[config.mk]
export PLATFORM = ihp-sg13g2
export DESIGN_NAME = carregador_ram
export DESIGN_NICKNAME = d
export VERILOG_FILES = /design/src/rtl/carregador_ram_pkg.sv /design/src/rtl/carregador_ram_mar_reg.sv /design/src/rtl/carregador_ram.sv
export SDC_FILE = /design/constraint.sdc
export NUM_CORES = 1
export LEC_CHECK = 0
export ABC_AREA = 1
export BUFFER_PORTS_ARGS = -buffer_cell sg13g2_buf_2
export CAP_MARGIN = 20
export CORE_MARGIN = 20
export CORE_UTILIZATION = 49
export DETAILED_ROUTE_END_ITERATION = 8
export PLACE_DENSITY = 0.86
export REMOVE_ABC_BUFFERS = 1
export SKIP_LAST_GASP = 1
export SYNTH_ARGS = -nofsm -noshare
export SYNTH_HDL_FRONTEND = slang
export SYNTH_SLANG_ARGS = --single-unit
[constraint.sdc]
create_clock -name clock -period 0.91 [get_ports clock]
set_input_delay 0.182 -clock clock [delete_from_list [all_inputs] [get_ports clock]]
set_output_delay 0.182 -clock clock [all_outputs]
set_load 0.005 [all_outputs]
[src/rtl/carregador_ram_pkg.sv]
// Shared definitions for the SAP RAM loader: widths, loader FSM states and a
// small helper that classifies the states in which a load is in flight.
package carregador_ram_pkg;

  localparam int SAP_ADDR_W = 4;
  localparam int SAP_DATA_W = 8;

  typedef enum logic [2:0] {
    IDLE   = 3'd0,
    ACCEPT = 3'd1,
    STROBE = 3'd2,
    HOLD   = 3'd3,
    DONE   = 3'd4
  } loadState_e;

  function automatic logic isBusy(input loadState_e s);
    return (s == ACCEPT) || (s == STROBE) || (s == HOLD);
  endfunction

endpackage

[src/rtl/carregador_ram_mar_reg.sv]
// Memory address register: WIDTH-bit register with asynchronous active-high
// reset and a synchronous load enable.
module mar_reg
  import carregador_ram_pkg::*;
#(
  parameter int WIDTH = SAP_ADDR_W
) (
  input  logic             clock_i,
  input  logic             reset_i,
  input  logic             load_i,
  input  logic [WIDTH-1:0] d_i,
  output logic [WIDTH-1:0] q_o
);

  logic [WIDTH-1:0] addr_q;

  // Capture the address when load is asserted, otherwise keep it.
  always_ff @(posedge clock_i or posedge reset_i) begin
    if (reset_i) begin
      addr_q <= '0;
    end else if (load_i) begin
      addr_q <= d_i;
    end
  end

  assign q_o = addr_q;

endmodule

[src/rtl/carregador_ram.sv]
// Upstream stage of the 16x8 SAP RAM. In run mode it is the MAR; in program
// mode it takes a byte stream (valid/ready) and writes it to addresses
// 0..DEPTH-1 with a registered one-cycle write strobe that rises one cycle
// after address and data have settled.
// Optional feature: define CARREGADOR_CHECKSUM_EN to accumulate a running
// mod-2**DATA_W sum of the written bytes on load_checksum (0 otherwise).
module carregador_ram
  import carregador_ram_pkg::*;
#(
  parameter int ADDR_W = SAP_ADDR_W,
  parameter int DATA_W = SAP_DATA_W
) (
  input  logic              clock,
  input  logic              reset,
  input  logic              programm_run,
  input  logic              MAR_IN,
  input  logic [DATA_W-1:0] bus_in,
  input  logic              load_start,
  input  logic              byte_valid,
  input  logic [DATA_W-1:0] byte_data,
  output logic              byte_ready,
  output logic [ADDR_W-1:0] in_mar,
  output logic [DATA_W-1:0] ram_dip,
  output logic              wr_strobe,
  output logic              load_busy,
  output logic              load_done,
  output logic [DATA_W-1:0] load_checksum
);

  localparam int DEPTH = 2 ** ADDR_W;
  localparam logic [ADDR_W-1:0] LAST_ADDR = ADDR_W'(DEPTH - 1);

  loadState_e        state_q, state_d;
  logic [ADDR_W-1:0] ptr_q, ptr_d;
  logic [DATA_W-1:0] ramDip_q, ramDip_d;
  logic              loadDone_q, loadDone_d;
  logic              wrStrobe_q, wrStrobe_d;
  logic [ADDR_W-1:0] marQ;
  logic              startLoad;
  logic              acceptByte;

  // Only the low ADDR_W bits of the bus address the RAM; the rest is unused.
  logic unusedBusHi;
  assign unusedBusHi = ^bus_in[DATA_W-1:ADDR_W];

  mar_reg #(.WIDTH(ADDR_W)) u_mar (
    .clock_i (clock),
    .reset_i (reset),
    .load_i  (programm_run & MAR_IN),
    .d_i     (bus_in[ADDR_W-1:0]),
    .q_o     (marQ)
  );

  assign byte_ready = (state_q == ACCEPT) && !programm_run;
  assign acceptByte = byte_ready && byte_valid;
  assign startLoad  = !programm_run && load_start &&
                      ((state_q == IDLE) || (state_q == DONE));

  // Loader next-state logic: run mode aborts any load in flight, program
  // mode steps ACCEPT -> STROBE -> HOLD once per byte until the last address.
  always_comb begin
    state_d    = state_q;
    ptr_d      = ptr_q;
    ramDip_d   = ramDip_q;
    loadDone_d = loadDone_q;
    wrStrobe_d = 1'b0;
    if (programm_run) begin
      if (isBusy(state_q)) begin
        state_d    = IDLE;
        loadDone_d = 1'b0;
      end
    end else begin
      unique case (state_q)
        IDLE, DONE: begin
          if (load_start) begin
            ptr_d      = '0;
            loadDone_d = 1'b0;
            state_d    = ACCEPT;
          end
        end
        ACCEPT: begin
          if (byte_valid) begin
            ramDip_d = byte_data;
            state_d  = STROBE;
          end
        end
        STROBE: begin
          wrStrobe_d = 1'b1;
          state_d    = HOLD;
        end
        HOLD: begin
          if (ptr_q == LAST_ADDR) begin
            loadDone_d = 1'b1;
            state_d    = DONE;
          end else begin
            ptr_d   = ptr_q + ADDR_W'(1);
            state_d = ACCEPT;
          end
        end
        default: state_d = IDLE;
      endcase
    end
  end

  // Loader state, pointer, write data and strobe registers.
  always_ff @(posedge clock or posedge reset) begin
    if (reset) begin
      state_q    <= IDLE;
      ptr_q      <= '0;
      ramDip_q   <= '0;
      loadDone_q <= 1'b0;
      wrStrobe_q <= 1'b0;
    end else begin
      state_q    <= state_d;
      ptr_q      <= ptr_d;
      ramDip_q   <= ramDip_d;
      loadDone_q <= loadDone_d;
      wrStrobe_q <= wrStrobe_d;
    end
  end

`ifdef CARREGADOR_CHECKSUM_EN
  logic [DATA_W-1:0] checksum_q, checksum_d;

  // Running sum of accepted bytes, restarted with every new load.
  always_comb begin
    checksum_d = checksum_q;
    if (startLoad) begin
      checksum_d = '0;
    end else if (acceptByte) begin
      checksum_d = checksum_q + byte_data;
    end
  end

  // Checksum accumulator register.
  always_ff @(posedge clock or posedge reset) begin
    if (reset) begin
      checksum_q <= '0;
    end else begin
      checksum_q <= checksum_d;
    end
  end

  assign load_checksum = checksum_q;
`else
  logic unusedLoadCtl;
  assign unusedLoadCtl = startLoad ^ acceptByte;
  assign load_checksum = '0;
`endif

  // Run mode gates the strobe combinationally so an abort never leaves a
  // partial write pulse on the RAM.
  assign in_mar    = programm_run ? marQ : ptr_q;
  assign ram_dip   = ramDip_q;
  assign wr_strobe = wrStrobe_q & ~programm_run;
  assign load_busy = isBusy(state_q);
  assign load_done = loadDone_q;

endmodule
==> results.cfg, run 1 <==
[status]
status = finished, violations left
violations = negative setup slack

[power]
combinationalPowerShare_pct = 33.7
p_int_mw = 2.279
p_seq_share_pct = 56.1
fin_total_pwr_mw = 3.135
netSwitchingPower_uw = 855.9
vdd_drop_max_mv = 8.631
p_sw_share_pct = 27.31
power_frac_clock_pct = 10.1
p_leak_nw = 80.76
power_density_mw_per_mm2 = 1192

[global_routing]
grt_max_degree = 9
grt_overflow = 0
grt_pass1_wl_mm = 6.559
antenna_found_initial = 0
track_usage_pct = 5.889
grt_pass1_vias = 954

[finish]
final_nets = 205
layout-drive-gt1-share_pct = 42.93
fill_cells = 134
area_delta_synth_final_pct = 36.31
diodes = 0
final_cells = 184

[drt]
ant_nets = 0
metal3_length_mm = 1.701
first_pass_iters = 4
vias_per_cell = 5.696
vias = 1048
wl_mm = 4.803
wl_metal4_um = 394
drt_iter0_drc = 167
wl_per_cell_um = 26.10
drc = 0
drt-metal2-wl_mm = 2.708

[die]
chipHeight_um = 102.7
fp.dieW_um = 102.7
start_util_pct = 54.51
rows = 15
ios = 46
die-area_mm2 = 0.01056
tapCellCount = 0
core_area_mm2 = 0.003538

[clock_network]
clockRootBuffer = buf_2
cts_made_buffers = 5
cts-hold-fix-buffers = 0
cts_buffer_depth = 2
cts_tree = built
h-tree-depth = 2
clkTransAtPathRegs_ns = 0.07
cts.sink_count = 21
worstSkewPairLatency_ns = 0.19

[worst_hold_path]
worstHoldEndpoint = ram_dip[6]
holdPathStages = 2
hp-class = in -> reg
min-delay-start = byte_data[6]

[timing]
rsz0062_at_grt = true
period_minus_slack_ns = 1.080
drv_fanout = 0
slew_headroom_pct = 93.60
setup_tns_ns = -2.106
whs_ns = 0.1726
fmax_mhz = 925.5
worst_pin_slew_ns = 0.1605
hold_violations = 0
post-route-period-util_pct = 118.7
finalMaxSlewViolations = 0
setup_viol = 19
fin_skew_ns = 0.004345
fin_ws_ns = -0.1704

[place]
io_buffers = 33
pre_cts_ws_ns = -0.03188
dp.cells = 164
hpwl_mm = 3.281
finalWeightedCongestion = 0.5271

[critical_path]
cp.required_ns = 0.99
crit_arrival_ns = 1.16
critPathKind = reg -> reg
r2r-start = state_q[0]
reg2reg_depth = 8
r2r_end = ram_dip[7]
cp-start-kind = flip-flop
worstSetupEndpointType = flip-flop
rrSetupSlack_ns = -0.17
critPathLaunch = state_q[0]
cp_max_fo = 4

[synthesis]
ys_ff_latch = 21
ys_seq_area_share_pct = 53.34
synth.top_cell.area_share_pct = 53.34
syn_area_per_cell_um2 = 16.21
syn-cell-area_mm2 = 0.001929
yosysUniqueCellTypes = 20
synth_largest_area_cell = dfrbpq_1
synth_warnings = 1
synth_area_leaders = dfrbpq_1 (53%), mux2_1 (11%), nand2_1 (7.1%), o21ai_1 (4.7%), inv_1 (3.7%)
synthCells = 119

[run]
maxCapViolCount = 0
cell usage in the layout, fill, tap and decap left out:
| cell | synthesis | final |
|---|---|---|
| o21ai_1 | 10 | 10 |
| nor3_1 | 3 | 2 |
| tielo | 1 | 8 |
| nand2b_1 | 1 | 1 |
| dfrbpq_1 | 21 | 19 |
| dfrbpq_2 | 0 | 2 |
| buf_8 | 0 | 5 |
| nand2_1 | 19 | 15 |
| buf_1 | 9 | 15 |
| nor3_2 | 1 | 2 |
| nand2_2 | 1 | 5 |
| nor2_1 | 9 | 4 |
| nor2_2 | 3 | 8 |
| xnor2_1 | 1 | 1 |
| mux2_1 | 12 | 12 |
| buf_2 | 0 | 44 |
| a21oi_1 | 4 | 1 |
| nand3_1 | 6 | 6 |
| and2_1 | 1 | 1 |
| a21oi_2 | 0 | 3 |
| nor2b_1 | 1 | 1 |
| inv_1 | 13 | 9 |
| inv_2 | 2 | 9 |
| inv_4 | 1 | 1 |
cell usage after synthesis, drive strengths merged:
cell type,number
nor2b,1
inv,16
tielo,1
xnor2,1
nand2b,1
mux2,12
dfrbpq,21
buf,9
o21ai,10
nand2,20
nand3,6
and2,1
a21oi,4
nor2,12
nor3,4
logic make-up after synthesis:
kind of cell | count (synthesis) | share of synthesized area (%)
AO/OA/AOI/OAI | 14 | 6.585
XOR/XNOR | 1 | 0.7526
buffers and inverters | 25 | 8.373
flip-flops | 21 | 53.34
multiplexers | 12 | 11.29
other | 1 | 0.3763
AND/OR/NAND/NOR | 45 | 19.29
sequential cells by signal (all words and copies together) (netlist names):
| register | flops |
|---|---|
| load_done | 1 |
| u_mar.q_o | 4 |
| state_q | 3 |
| ram_dip | 8 |
| wrStrobe_q | 1 |
| ptr_q | 4 |
layout make-up:
class / count / area (um2) / share of cell area, %
inverters: 16 / 108.9 / 4.141
repair buffers: 59 / 580.6 / 22.08
clock buffers: 5 / 45.36 / 1.725
tie cells: 8 / 58.06 / 2.208
clock inverters: 3 / 16.33 / 0.6211
multi-input cells: 72 / 787.4 / 29.95
flip-flops and latches: 21 / 1032 / 39.27
metrics by stage:
step	util, %	cell area, um2
after floorplan	-	1914
after global placement	65.44	2315
after detailed placement	65.44	2315
after CTS	70.00	2477
after global routing	74.31	2629
final	74.31	2629
worst max-delay path by stage:
| stage | cells after the start | slack, ns | to |
|---|---|---|---|
| floorplan | 6 | 0.05 | ram_dip[0] |
| global placement | 6 | 0.006 | ram_dip[1] |
| detailed placement | 6 | -0.03 | ram_dip[1] |
| CTS | 6 | -0.07 | byte_ready |
| global route | 8 | -0.21 | ram_dip[7] |
| finish | 8 | -0.17 | ram_dip[7] |
per-layer routing:
layer	up-vias	track usage [%]	share of wire [%]
Metal1	513	-	-
Metal2	476	17.70	56
Metal3	59	7.286	35
Metal4	0	0	8.2
Metal5	-	0	0
repair_timing:
action                     in CTS  in global routing
gates resized for setup         5                 29
setup endpoints to repair      13                 22
pin swaps                       1                  8
setup buffers                  10                  6
critical path: stages (launching register included):
cell and delay [ns]:
dfrbpq_2 0.22, inv_4 0.03, nor2_2 0.08, nand3_1 0.14, inv_2 0.08, buf_1 0.09
nand2_2 0.09, buf_8 0.10, mux2_1 0.14
power groups by stage:
| stage | registers (mW) | clock network (mW) | logic (mW) |
|---|---|---|---|
| after floorplan | 1.75 | 0 | 0.433 |
| after global placement | 1.76 | 0 | 0.767 |
| after detailed placement | 1.77 | 0 | 0.789 |
| after CTS | 1.75 | 0.321 | 0.867 |
| after global routing | 1.78 | 0.352 | 1.15 |
| final | 1.76 | 0.317 | 1.06 |
Note: power is estimated with default switching activity, not from simulation.
==> inputs of run 2 (changes only) <==
--- a/config.mk
+++ b/config.mk
@@ -6,7 +6,7 @@
 export NUM_CORES = 1
 export LEC_CHECK = 0
 export ABC_AREA = 1
-export BUFFER_PORTS_ARGS = -buffer_cell sg13g2_buf_2
+export BUFFER_PORTS_ARGS = -buffer_cell sg13g2_buf_4
 export CAP_MARGIN = 20
 export CORE_MARGIN = 20
 export CORE_UTILIZATION = 49
==> run 2 against run 1 <==
  * The run still ends with negative setup slack unresolved
  * Clock power up 5%
  * Worst setup slack better by 0.019 ns
  * Non-clock buffer count is 12 higher
  * Critical path type unchanged
  * Critical endpoint is now ptr_q[1]
  * Largest cell class unchanged
==> results.cfg, run 2 (synthesis results as in run 1) <==
[power]
combinationalPowerShare_pct = 38.4
netSwitchingPower_uw = 894.3
power_frac_clock_pct = 9.7
p_int_mw = 2.520
p_seq_share_pct = 51.8
p_sw_share_pct = 26.19
power_density_mw_per_mm2 = 1171
vdd_drop_max_mv = 10.27
p_leak_nw = 71.25

[worst_hold_path]
worstHoldEndpoint = u_mar.q_o[0]
holdPathStages = 2
hp-class = in -> reg
min-delay-start = bus_in[0]

[drt]
wl_per_cell_um = 25.27
drt_iter0_drc = 123
wl_mm = 4.953
ant_nets = 0
first_pass_iters = 4
vias = 1086
drc = 0
vias_per_cell = 5.541

[status]
violations = negative setup slack
status = finished, violations left

[die]
chipHeight_um = 102.7
rows = 15
fp.dieW_um = 102.7
ios = 46
start_util_pct = 54.51
tapCellCount = 0
die-area_mm2 = 0.01056
core_area_mm2 = 0.003538

[critical_path]
critPathKind = reg -> reg
r2r_end = ptr_q[1]
cp.required_ns = 1.00
rrSetupSlack_ns = -0.15
worstSetupEndpointType = flip-flop
reg2reg_depth = 7
r2r-start = state_q[0]
crit_arrival_ns = 1.16
cp_max_fo = 6
cp-start-kind = flip-flop

[timing]
rsz0062_at_grt = true
finalMaxSlewViolations = 0
fin_skew_ns = 0.008795
worst_pin_slew_ns = 0.2331
setup_tns_ns = -1.707
slew_headroom_pct = 90.71
post-route-period-util_pct = 116.6
period_minus_slack_ns = 1.061
fmax_mhz = 942.3
hold_violations = 0
fin_ws_ns = -0.1512
whs_ns = 0.1644
setup_viol = 19
drv_fanout = 0

[place]
hpwl_mm = 3.261
placed_area_mm2 = 0.002497
pre_cts_ws_ns = -0.07077
finalWeightedCongestion = 0.5256
io_buffers = 33

[global_routing]
track_usage_pct = 6.124
grt_max_degree = 9
antenna_found_initial = 0
grt_overflow = 0
grt_pass1_vias = 1076
grt_pass1_wl_mm = 6.976

[finish]
area_delta_synth_final_pct = 51.18
fill_cells = 112
layout-drive-gt1-share_pct = 40.82
fin_area_mm2 = 0.002916
final_common_cell = buf_4
largest_reg_flops = 8
final_nets = 217
diodes = 0
final_cell_mix = buf_4 (34), buf_1 (26), dfrbpq_1 (17)

[clock_network]
cts_buffer_depth = 2
worstSkewPairLatency_ns = 0.20
cts_made_buffers = 5
cts.sink_count = 21
cts_tree = built
h-tree-depth = 2
clkTransAtPathRegs_ns = 0.07
clockRootBuffer = buf_2

[run]
maxCapViolCount = 0
-- run 2: worst max-delay path, stage by stage, from the launching register on --
cell	delay, ns
dfrbpq_2	0.22
inv_4	0.04
buf_8	0.07
nor3_2	0.14
o21ai_1	0.15
nor2_2	0.17
buf_1	0.11
o21ai_1	0.06
-- run 2: cell type report --
type	count	area [um2]	area share (%)
sequential	21	1036	35.53
inverter	16	117.9	4.045
clock inverter	3	16.33	0.5600
clock buffer	5	45.36	1.556
tie	8	58.06	1.991
multi-input combinational	72	772.9	26.51
timing repair buffer	71	869.1	29.81
-- run 2: power groups by stage --
stage	clock network [mW]	registers, mW	logic, mW
2_1_floorplan	0	1.75	0.433
3_3_place_gp	0	1.77	0.896
3_5_place_dp	0	1.78	0.931
4_1_cts	0.330	1.76	1.14
5_1_grt	0.363	1.79	1.44
6_report	0.332	1.77	1.31
-- run 2: what timing repair did --
action                     4_1_cts  5_1_grt
pin swaps                        6       13
setup buffers                   24       15
hold buffers                     0        0
gates resized for setup         19       18
setup endpoints to repair       17       22
-- run 2: how the worst max path moves through the flow --
stage                    start    endpoint  slack, ns
floorplan           state_q[0]  ram_dip[0]       0.05
global placement    state_q[0]  ram_dip[1]      0.003
detailed placement  state_q[0]  ram_dip[3]      -0.07
CTS                 state_q[0]  byte_ready      -0.09
global route        state_q[0]    ptr_q[3]      -0.21
finish              state_q[0]    ptr_q[1]      -0.15
-- run 2: stage by stage --
step	power, mW	util (%)	instances
after CTS	3.230	77.85	184
after global routing	3.584	82.41	196
after detailed placement	2.711	70.56	164
after floorplan	2.185	-	117
final	3.414	82.41	196
after global placement	2.662	70.56	164
-- run 2: layer usage --
metal	wire, um	track usage [%]	up-vias
Metal5	0	0	-
Metal4	211	0.5487	0
Metal3	1902	7.967	35
Metal2	2839	17.33	515
Metal1	-	-	536
